==> src/rtl/spmmio_serlink_if.sv <==
// rtl/spmmio_serlink_if.sv - SP MMIO register-window bus between CPU side and the serial link bridge
// Bus bit 31 is the MSB-first bit 0; sel[k] selects the k-th byte counted from the MSB end.
interface spmmio_serlink_if;
    logic [3:0]  adr;
    logic        cs;
    logic        we;
    logic [3:0]  sel;
    logic [31:0] d;
    logic [31:0] q;

    modport master (output adr, cs, we, sel, d, input q);
    modport slave  (input adr, cs, we, sel, d, output q);
endinterface

==> src/rtl/spmmio_serlink.sv <==
// rtl/spmmio_serlink.sv - serial control/data frame-pair link with parity, retry limit and RX FIFO
// Link state only advances on slots: the clk edge where the divider wraps while tclk is high.
module spmmio_serlink #(
    parameter int W         = 8,
    parameter int DEPTH     = 4,
    parameter int CLKDIV    = 8,
    parameter int MAX_RETRY = 15
) (
    input  logic             clk,
    input  logic             reset_n,
    spmmio_serlink_if.slave  bus,
    input  logic             enable,
    input  logic             treset,
    input  logic             din,
    output logic             tclk,
    output logic             rt,
    output logic             le,
    output logic             dout,
    output logic             dc
);
    localparam int CW = (CLKDIV > 1) ? $clog2(CLKDIV) : 1;
    localparam int PW = $clog2(DEPTH);
    localparam int NW = $clog2(DEPTH + 1);

    typedef enum logic [1:0] {PH_START, PH_BITS, PH_PAR, PH_ACK} phase_t;

    logic [CW-1:0]  div_q;
    logic           tclk_q, rt_q, le_q, dout_q, dc_q, par_q;
    phase_t         ph_q;
    logic [4:0]     bit_q;
    logic [W-1:0]   sh_q, hold_q, rc_q, rd_q, tx_word;
    logic [7:0]     retry_q;
    logic           err_q, rchg_q, rlvl_q;
    logic [2*W-1:0] mem_q [DEPTH];
    logic [PW-1:0]  wp_q, rp_q;
    logic [NW-1:0]  cnt_q;

    logic wr, tick, slot, full, pop, push, rx_par_ok, fail, give_up;
    logic unused_bits;

    assign wr        = bus.cs && bus.we;
    assign tick      = enable && (div_q == CW'(CLKDIV - 1));
    assign slot      = tick && tclk_q;
    assign full      = (cnt_q == NW'(DEPTH));
    assign pop       = wr && (bus.adr == 4'd2) && bus.sel[0] && (cnt_q != '0);
    assign rx_par_ok = (din == ^sh_q);
    // A pop on the parity edge frees a slot, so a full FIFO can still take the pair.
    assign push      = slot && rt_q && (ph_q == PH_PAR) && rx_par_ok && !dc_q && (!full || pop);
    assign fail      = slot && ((rt_q && (ph_q == PH_PAR) && !rx_par_ok) ||
                                (!rt_q && (ph_q == PH_ACK) && !din));
    assign give_up   = fail && (retry_q + 8'd1 == 8'(MAX_RETRY));
    assign tx_word   = dc_q ? rc_q : rd_q;
    assign unused_bits = ^{bus.sel[2], bus.d};

    assign tclk = tclk_q;
    assign rt   = rt_q;
    assign le   = le_q;
    assign dout = dout_q;
    assign dc   = dc_q;

    always_ff @(posedge clk or negedge reset_n) begin
        if (!reset_n) begin
            div_q <= '0; tclk_q <= 1'b0; rt_q <= 1'b1; le_q <= 1'b1; dout_q <= 1'b0;
            dc_q <= 1'b1; par_q <= 1'b0; ph_q <= PH_START; bit_q <= '0;
            sh_q <= '0; hold_q <= '0; retry_q <= '0;
        end else if (!enable) begin
            div_q <= '0; tclk_q <= 1'b0; rt_q <= 1'b1; le_q <= 1'b1; dout_q <= 1'b0;
            dc_q <= 1'b1; par_q <= 1'b0; ph_q <= PH_START; bit_q <= '0;
            sh_q <= '0; hold_q <= '0; retry_q <= '0;
        end else begin
            if (tick) begin
                div_q  <= '0;
                tclk_q <= !tclk_q;
            end else begin
                div_q <= div_q + CW'(1);
            end
            if (slot) begin
                if (give_up) begin
                    retry_q <= '0; rt_q <= 1'b1; dc_q <= 1'b1; le_q <= 1'b1;
                    dout_q <= 1'b0; ph_q <= PH_START;
                end else begin
                    case (ph_q)
                        PH_START: begin
                            le_q  <= 1'b0;
                            bit_q <= '0;
                            ph_q  <= PH_BITS;
                            if (rt_q) begin
                                sh_q <= '0;
                            end else begin
                                // RC/RD are sampled here, so mid-frame writes hit the next attempt.
                                sh_q   <= tx_word;
                                par_q  <= ^tx_word;
                                dout_q <= 1'b0;
                            end
                        end
                        PH_BITS: begin
                            if (rt_q) begin
                                sh_q <= {sh_q[W-2:0], din};
                            end else begin
                                dout_q <= sh_q[W-1];
                                sh_q   <= {sh_q[W-2:0], 1'b0};
                            end
                            bit_q <= bit_q + 5'd1;
                            if (bit_q == 5'(W - 1)) ph_q <= PH_PAR;
                        end
                        PH_PAR: begin
                            if (rt_q) begin
                                le_q <= 1'b1;
                                ph_q <= PH_START;
                                if (!rx_par_ok) begin
                                    retry_q <= retry_q + 8'd1;
                                end else if (dc_q) begin
                                    hold_q  <= sh_q;
                                    dc_q    <= 1'b0;
                                    retry_q <= '0;
                                end else if (push) begin
                                    rt_q    <= 1'b0;
                                    dc_q    <= 1'b0;
                                    retry_q <= '0;
                                end
                            end else begin
                                dout_q <= par_q;
                                ph_q   <= PH_ACK;
                            end
                        end
                        PH_ACK: begin
                            dout_q <= 1'b0;
                            le_q   <= 1'b1;
                            ph_q   <= PH_START;
                            if (din) begin
                                retry_q <= '0;
                                dc_q    <= 1'b1;
                                if (dc_q) rt_q <= 1'b1;
                            end else begin
                                retry_q <= retry_q + 8'd1;
                            end
                        end
                    endcase
                end
            end
        end
    end

    always_ff @(posedge clk or negedge reset_n) begin
        if (!reset_n) begin
            rc_q <= '0; rd_q <= '0; err_q <= 1'b0; rchg_q <= 1'b0; rlvl_q <= 1'b0;
        end else begin
            if (wr && (bus.adr == 4'd1)) begin
                if (bus.sel[1]) rc_q <= bus.d[16 +: W];
                if (bus.sel[3]) rd_q <= bus.d[W-1:0];
            end
            if (give_up) begin
                err_q <= 1'b1;
            end else if (wr && (bus.adr == 4'd0) && bus.sel[0] && bus.d[28]) begin
                err_q <= 1'b0;
            end
            if (!enable) begin
                rchg_q <= 1'b0;
                rlvl_q <= 1'b0;
            end else if (treset != rlvl_q) begin
                rlvl_q <= treset;
                rchg_q <= 1'b1;
            end else if (wr && (bus.adr == 4'd0) && bus.sel[0] && bus.d[30] &&
                         (bus.d[29] == rlvl_q)) begin
                rchg_q <= 1'b0;
            end
        end
    end

    always_ff @(posedge clk or negedge reset_n) begin
        if (!reset_n) begin
            wp_q <= '0; rp_q <= '0; cnt_q <= '0;
        end else if (!enable) begin
            wp_q <= '0; rp_q <= '0; cnt_q <= '0;
        end else begin
            if (push) wp_q <= wp_q + PW'(1);
            if (pop)  rp_q <= rp_q + PW'(1);
            if (push && !pop)      cnt_q <= cnt_q + NW'(1);
            else if (pop && !push) cnt_q <= cnt_q - NW'(1);
        end
    end

    always_ff @(posedge clk) begin
        if (push) mem_q[wp_q] <= {hold_q, sh_q};
    end

    always_comb begin
        bus.q = '0;
        case (bus.adr)
            4'd0: begin
                bus.q[31]    = enable;
                bus.q[30]    = rchg_q;
                bus.q[29]    = rlvl_q;
                bus.q[28]    = err_q;
                bus.q[27]    = (cnt_q != '0);
                bus.q[26]    = full;
                bus.q[23:16] = 8'(cnt_q);
            end
            4'd1: begin
                bus.q[16 +: W] = rc_q;
                bus.q[W-1:0]   = rd_q;
            end
            4'd2: begin
                if (cnt_q != '0) begin
                    bus.q[16 +: W] = mem_q[rp_q][2*W-1:W];
                    bus.q[W-1:0]   = mem_q[rp_q][W-1:0];
                end
            end
            default: bus.q = '0;
        endcase
    end
endmodule

==> src/flat_wrapper.sv <==
// flat-port wrapper written by rule: the top's interface ports become plain ports
module spmmio_serlink_flat 
#(
    parameter int W         = 8,
    parameter int DEPTH     = 4,
    parameter int CLKDIV    = 8,
    parameter int MAX_RETRY = 15
)
  (clk, reset_n, enable, treset, din, tclk, rt, le, dout, dc, bus_adr, bus_cs, bus_we, bus_sel, bus_d, bus_q);
  spmmio_serlink_if bus_i ();
  input  logic clk;
  input  logic reset_n;
  input  logic enable;
  input  logic treset;
  input  logic din;
  output logic tclk;
  output logic rt;
  output logic le;
  output logic dout;
  output logic dc;
  input wire logic [$bits(bus_i.adr)-1:0] bus_adr;
  input wire logic [$bits(bus_i.cs)-1:0] bus_cs;
  input wire logic [$bits(bus_i.we)-1:0] bus_we;
  input wire logic [$bits(bus_i.sel)-1:0] bus_sel;
  input wire logic [$bits(bus_i.d)-1:0] bus_d;
  output wire logic [$bits(bus_i.q)-1:0] bus_q;
  assign bus_i.adr = bus_adr;
  assign bus_i.cs = bus_cs;
  assign bus_i.we = bus_we;
  assign bus_i.sel = bus_sel;
  assign bus_i.d = bus_d;
  assign bus_q = bus_i.q;
  spmmio_serlink #(.W(W), .DEPTH(DEPTH), .CLKDIV(CLKDIV), .MAX_RETRY(MAX_RETRY)) u_core (.clk(clk), .reset_n(reset_n), .bus(bus_i), .enable(enable), .treset(treset), .din(din), .tclk(tclk), .rt(rt), .le(le), .dout(dout), .dc(dc));
endmodule
==> config.mk <==
export PLATFORM = ihp-sg13g2
export DESIGN_NAME = spmmio_serlink_flat
export DESIGN_NICKNAME = d
export VERILOG_FILES = /design/src/rtl/spmmio_serlink_if.sv /design/src/rtl/spmmio_serlink.sv /design/src/flat_wrapper.sv
export SDC_FILE = /design/constraint.sdc
export NUM_CORES = 1
export LEC_CHECK = 0
export ABC_AREA = 1
export BUFFER_PORTS_ARGS = -buffer_cell sg13g2_buf_2
export CAP_MARGIN = 0
export CORE_ASPECT_RATIO = 0.7
export CORE_MARGIN = 22
export CORE_UTILIZATION = 50
export DETAILED_ROUTE_END_ITERATION = 6
export PLACE_DENSITY = 0.68
export SYNTH_ARGS = -nofsm -noshare
export SYNTH_HDL_FRONTEND = slang
export SYNTH_SLANG_ARGS = --single-unit
==> constraint.sdc <==
create_clock -name clk -period 1.7 [get_ports clk]
set_clock_uncertainty 0.15 [all_clocks]
set_input_delay 0.255 -clock clk [delete_from_list [all_inputs] [get_ports clk]]
set_output_delay 0.255 -clock clk [all_outputs]
set_load 0.01 [all_outputs]
==> impl_metrics.yaml, run 1 <==
setup_path:
  critPathArrivalTime_ns: 1.25
  crit_path_end_kind: "output port"
  reg2reg_to: "u_core.retry_q[3]"
  cp.required_ns: 1.29
  cp_max_fo: 4
  r2r-start: "u_core.div_q[2]"
  rrSetupSlack_ns: 0.06
  cp-start-kind: "flop"
  critical_path.endpoint: "bus_q[23]"
  ff2ff_path_depth: 13
  worst-setup-path-type: "reg -> out"
  crit_path_start: "u_core.cnt_q[0]"
timing:
  tightest_slew_ns: 0.239
  drv_fanout: 1
  finalHoldViolations: 0
  fmax_ghz: 0.604
  max_slew_margin_pct: 90.5
  rsz0062_at_grt: "yes"
  tns_ns: 0
  setup_viol_count_final: 0
  period_share_pct: 97.5
  slew_violations: 0
  fin_crit_ns: 1.66
grt:
  grt_use_total_pct: 8.50
  antenna_found_initial: 0
  first_global_vias: 6104
  grt_overflow_total: 0
  grt_pass1_wl_um: 39900
  grt_max_degree: 17
route:
  drtIter0Drc: 238
  wl_um: 26300
  drc: 0
  wl_per_cell_um: 23.7
  routed_via_density: 5.55
  dr_wl_metal3_um: 13100
  wl_metal4_um: 601
  dr.pass1.iters: 4
  drtAntennaViolNets: 0
  drt-metal2-wl_um: 12600
  via_count: 6140
power_and_ir_drop:
  irDropWorstVdd_mv: 8.68
  p_leak_nw: 600
  powerDensity_nw_per_um2: 546
cts:
  clk_pin_slew_ns: 0.03
  cts_root_buf: "buf_8"
  insertion_delay_ns: 0.37
  numClockSinks: 130
  cts_made_buffers: 49
  htreeDepth: 5
  cts_buffer_depth: 3
  cts_tree: "built"
finish:
  n_antenna_cell: 0
  fin_util_pct: 67.0
  instances_no_fill: 1107
  final_nets: 1154
  area_growth_syn_to_layout_pct: 31.5
  final_layout_size_suffix_gt1_share_pct: 19.2
floorplanning:
  ioPinCount: 84
  core.rowCount: 34
  die_h_um: 175
  n_tap_cell: 0
  initial_core_util_pct: 51.0
  die_x_um: 231
  core_um2: 24000
  die-area_um2: 40400
synthesis:
  synth_ff_type: "dfrbpq_1"
  netlist.area_leader.share_pct: 52.1
  postSynthCellCount: 825
  synthDistinctLibCells: 29
  ys_warn_count: 1
  syn_area_um2: 12200
  synth_seq_cells: 130
  synth.top_cells.by_area: "dfrbpq_1 52%, o21ai_1 10%, nand2_1 8.3%"
  yosysTopAreaCell: "dfrbpq_1"
  syn_avg_cell_area_um2: 14.8
  ys_seq_area_share_pct: 52.1
status:
  outcome: "finished with violations"
  violations: "fanout limit"
placed_design:
  dp.cells: 1007
  portBuffers: 59
  gp_congestion: 0.545
  dp_hpwl_um: 19500
flow_run:
  maxCapViolCount: 0
hold_path:
  hold_path_class: "in -> async"
==> logic make-up after synthesis <==
| family | after synthesis | share of synthesized area, % |
|---|---|---|
| simple gates | 291 | 19.4 |
| compound gates | 222 | 16.7 |
| buf+inv | 157 | 8.89 |
| flops | 130 | 52.1 |
| xor+xnor | 20 | 2.37 |
| mux | 3 | 0.445 |
| other cells | 2 | 0.119 |
==> cells in the final DEF, fill, tap and decap left out <==
cell type,instances
dfrbpq_2,11
a22oi_1,10
buf_1,78
tiehi,64
o21ai_1,141
nand2_1,127
buf_4,21
nand2b_1,3
nor3_1,11
xor2_1,5
nor3_2,2
nor2_1,36
mux2_1,3
inv_2,4
nand4_1,3
nor2b_2,1
inv_4,1
dfrbpq_1,119
buf_16,16
nand2_2,19
tielo,10
a21oi_1,67
dlygate4sd3_1,20
nor2_2,6
a21oi_2,4
buf_8,46
nand3_1,66
nor2b_1,11
and2_1,2
inv_1,100
buf_2,81
xnor2_1,15
and3_1,4
==> per-stage QoR <==
| stage | cell area (µm²) | hold WS (ns) | setup WS [ns] | power (mW) |
|---|---|---|---|---|
| after global placement | 13700 | 0.123 | 0.0133 | 4.81 |
| after CTS | 15600 | 0.00239 | 0.00406 | 8.77 |
| after global routing | 16100 | 0.0114 | -0.0718 | 9.03 |
| after detailed placement | 13700 | 0.129 | 0.00112 | 4.82 |
| after floorplan | 12700 | 0.112 | 0.152 | 4.63 |
| final | 16100 | 0.00565 | 0.0433 | 8.78 |
==> state kept, by name, indices dropped and copies added (netlist names) <==
name	flops
u_core.par_q	1
u_core.sh_q	8
u_core.rt	1
u_core.tclk	1
u_core.le	1
u_core.rchg_q	1
u_core.mem_q	64
u_core.div_q	3
u_core.cnt_q	3
u_core.rc_q	8
u_core.hold_q	8
u_core.retry_q	8
u_core.bit_q	5
u_core.wp_q	2
u_core.rlvl_q	1
u_core.rp_q	2
u_core.rd_q	8
u_core.err_q	1
u_core.dc	1
u_core.ph_q	2
u_core.dout	1
==> power by group <==
part           switching [mW]  total [mW]  internal [mW]
clock                    1.14        3.92           2.79
sequential             0.0431        4.29           4.25
combinational           0.338       0.567          0.228
total                    1.52        8.78           7.26
==> worst min-delay path by stage <==
stage | from | to | cells after the start
6_report | reset_n | u_core.rc_q[2] | 1
3_3_place_gp | u_core.le | u_core.le | 2
4_1_cts | reset_n | u_core.rc_q[2] | 1
2_1_floorplan | u_core.le | u_core.le | 2
3_5_place_dp | u_core.le | u_core.le | 2
5_1_grt | reset_n | u_core.retry_q[7] | 1
==> what timing repair did <==
item                                    4_1_cts  5_1_grt
hold endpoints to repair                     20        0
endpoints found under the setup margin       24      112
setup buffers                                 3       27
hold buffers                                 20        0
pin swaps                                     2       28
resized for setup                            21       48
cloned                                        0        0
==> worst max-delay path, stage by stage (launching register included) <==
cell and delay, ns:
dfrbpq_2 0.21, nor2_2 0.06, a21oi_2 0.09, buf_8 0.10, buf_8 0.07, nand3_1 0.12, o21ai_1 0.10, buf_2 0.13
==> layout make-up <==
type / instances / area, µm²
clock buffers: 49 / 1500
clock inverters: 2 / 10.9
fillers: 1214 / 7920
inverters: 103 / 573
multi-input cells: 536 / 4830
flip-flops and latches: 130 / 6390
tie cells: 74 / 537
repair buffers: 213 / 2240
==> metal layers <==
layer	GRT usage, %	share of wire (%)	vias up
Metal5	0	0	-
Metal4	0	2.3	0
Metal3	15.4	50	100
Metal2	18.9	48	2726
Metal1	-	-	3314
==> synthesized netlist by cell type, types with 2 or more instances <==
master / instances
o21ai_1: 141
nand2_1: 139
dfrbpq_1: 130
inv_1: 100
a21oi_1: 69
nand3_1: 66
nor2_1: 40
buf_1: 33
xnor2_1: 15
buf_4: 14
nor2b_1: 11
nor3_1: 11
a22oi_1: 10
nand2_2: 7
buf_2: 6
xor2_1: 5
and3_1: 4
inv_2: 3
mux2_1: 3
nand2b_1: 3
nand4_1: 3
a21oi_2: 2
and2_1: 2
nor2_2: 2
nor3_2: 2
Note: power is estimated with default switching activity, not from simulation.
==> run 2: changes to the inputs <==
--- a/config.mk
+++ b/config.mk
@@ -6,7 +6,7 @@
 export NUM_CORES = 1
 export LEC_CHECK = 0
 export ABC_AREA = 1
-export BUFFER_PORTS_ARGS = -buffer_cell sg13g2_buf_2
+export BUFFER_PORTS_ARGS = -buffer_cell sg13g2_buf_4
 export CAP_MARGIN = 0
 export CORE_ASPECT_RATIO = 0.7
 export CORE_MARGIN = 22
==> impl_metrics.yaml, run 2 (same netlist as run 1, synthesis figures left out) <==
status:
  outcome: "finished with violations"
  violations: "fanout limit"
finish:
  stdcell_area_um2: 16500
  area_growth_syn_to_layout_pct: 34.9
  layout_commonest_cell: "o21ai_1"
  top_register: "u_core.mem_q"
  final_nets: 1159
  n_antenna_cell: 0
  final_layout_size_suffix_gt1_share_pct: 18.3
  layout_common_cells: "141 x o21ai_1, 134 x nand2_1, 122 x dfrbpq_1"
  largest_reg_flops: 64
cts:
  clk_pin_slew_ns: 0.03
  cts_tree: "built"
  cts_root_buf: "buf_8"
  numClockSinks: 130
  cts_made_buffers: 49
  htreeDepth: 5
  cts_buffer_depth: 3
  insertion_delay_ns: 0.36
floorplanning:
  ioPinCount: 84
  die-area_um2: 40400
  n_tap_cell: 0
  initial_core_util_pct: 51.0
  die_x_um: 231
  core.rowCount: 34
  die_h_um: 175
  core_um2: 24000
timing:
  slew_violations: 0
  tightest_slew_ns: 0.232
  setup_viol_count_final: 0
  finalHoldViolations: 0
  tns_ns: 0
  rsz0062_at_grt: "yes"
  hold_ws_ns: 0.0433
  fmax_ghz: 0.590
  drv_fanout: 1
  fin_crit_ns: 1.69
  max_slew_margin_pct: 90.7
  period_share_pct: 99.6
  worst_slack_ns: 0.00619
setup_path:
  cp-start-kind: "flop"
  ff2ff_path_depth: 14
  cp.required_ns: 1.29
  critPathArrivalTime_ns: 1.29
  cp_max_fo: 7
  worst-setup-path-type: "reg -> out"
  reg2reg_to: "u_core.mem_q[1][8]"
  rrSetupSlack_ns: 0.03
  crit_path_end_kind: "output port"
  r2r-start: "u_core.sh_q[0]"
placed_design:
  gp_congestion: 0.537
  pre_cts_slack_ns: -0.00106
  dp_hpwl_um: 19700
  place_area_um2: 14000
  portBuffers: 59
hold_path:
  min_from: "enable"
  timing.hold.worst_endpoint: "u_core.ph_q[0]"
  whs_path_depth: 5
  hold_path_class: "in -> reg"
route:
  wl_um: 26300
  routed_via_density: 5.58
  dr.pass1.iters: 4
  drtAntennaViolNets: 0
  wl_per_cell_um: 23.6
  drc: 0
  via_count: 6209
  drtIter0Drc: 254
power_and_ir_drop:
  irDropWorstVdd_mv: 11.9
  p_sw_mw: 1.52
  p_leak_nw: 600
  clkPwrFrac_pct: 44.6
  pwr-share-comb_pct: 6.7
  p_sw_share_pct: 17.3
  p_int_mw: 7.29
  powerDensity_nw_per_um2: 534
  p_seq_share_pct: 48.7
grt:
  grt_pass1_wl_um: 40200
  grt_max_degree: 17
  grt_use_total_pct: 8.52
  antenna_found_initial: 0
  grt_overflow_total: 0
  first_global_vias: 6230
flow_run:
  maxCapViolCount: 0
## run 2: worst max path at each step
| stage | startpoint | slack (ns) | to | cells past startpoint |
|---|---|---|---|---|
| detailed placement | enable | -0.001 | u_core.mem_q[1][0] | 11 |
| global placement | enable | 0.03 | u_core.retry_q[5] | 12 |
| finish | u_core.rp_q[1] | 0.006 | bus_q[0] | 8 |
| global route | u_core.sh_q[0] | -0.11 | u_core.cnt_q[2] | 16 |
| floorplan | u_core.retry_q[1] | 0.15 | u_core.retry_q[0] | 12 |
| CTS | u_core.rp_q[1] | -0.007 | bus_q[23] | 7 |
## run 2: layout make-up
class                      count  area [µm²]
inverter                     103         584
fill                        1121        7500
multi-input combinational    536        4830
sequential                   130        6380
timing repair buffer         218        2650
clock inverter                 2        10.9
clock buffer                  49        1500
tie                           74         537
## run 2: critical path: stages (launching register included)
cell and delay, ns:
dfrbpq_2 0.24, buf_8 0.11, buf_1 0.08, buf_8 0.08, a21oi_1 0.05, o21ai_1 0.05
nand3_1 0.09, o21ai_1 0.08, buf_4 0.14
## run 2: stage by stage
| stage | std cells | utilization [%] | power [mW] |
|---|---|---|---|
| final | 1112 | 68.7 | 8.81 |
| after global routing | 1112 | 68.7 | 9.06 |
| after CTS | 1088 | 66.9 | 8.80 |
| after detailed placement | 1011 | 58.5 | 4.84 |
| after floorplan | 897 | - | 4.63 |
| after global placement | 1011 | 58.5 | 4.83 |
## run 2: routing by layer
metal | wire length (µm) | part of all wire, % | track usage (%)
Metal3 | 12900 | 49 | 15.1
Metal2 | 12900 | 49 | 19.5
Metal4 | 516 | 2.0 | 0
Metal5 | 5 | 0.019 | 0
## run 2: power by group through the flow
stage	clock network, mW	registers [mW]	logic [mW]
floorplan	0	4.31	0.324
global placement	0	4.32	0.517
detailed placement	0	4.32	0.523
CTS	3.95	4.29	0.560
global route	4.11	4.29	0.658
finish	3.93	4.29	0.592
## run 2: what timing repair did
item                                    4_1_cts  5_1_grt
hold buffers                                 21        0
endpoints found under the hold margin        23        0
pin swaps                                     5       20
endpoints found under the setup margin       16      107
setup buffers                                 5       24
gates resized for setup                      25       57
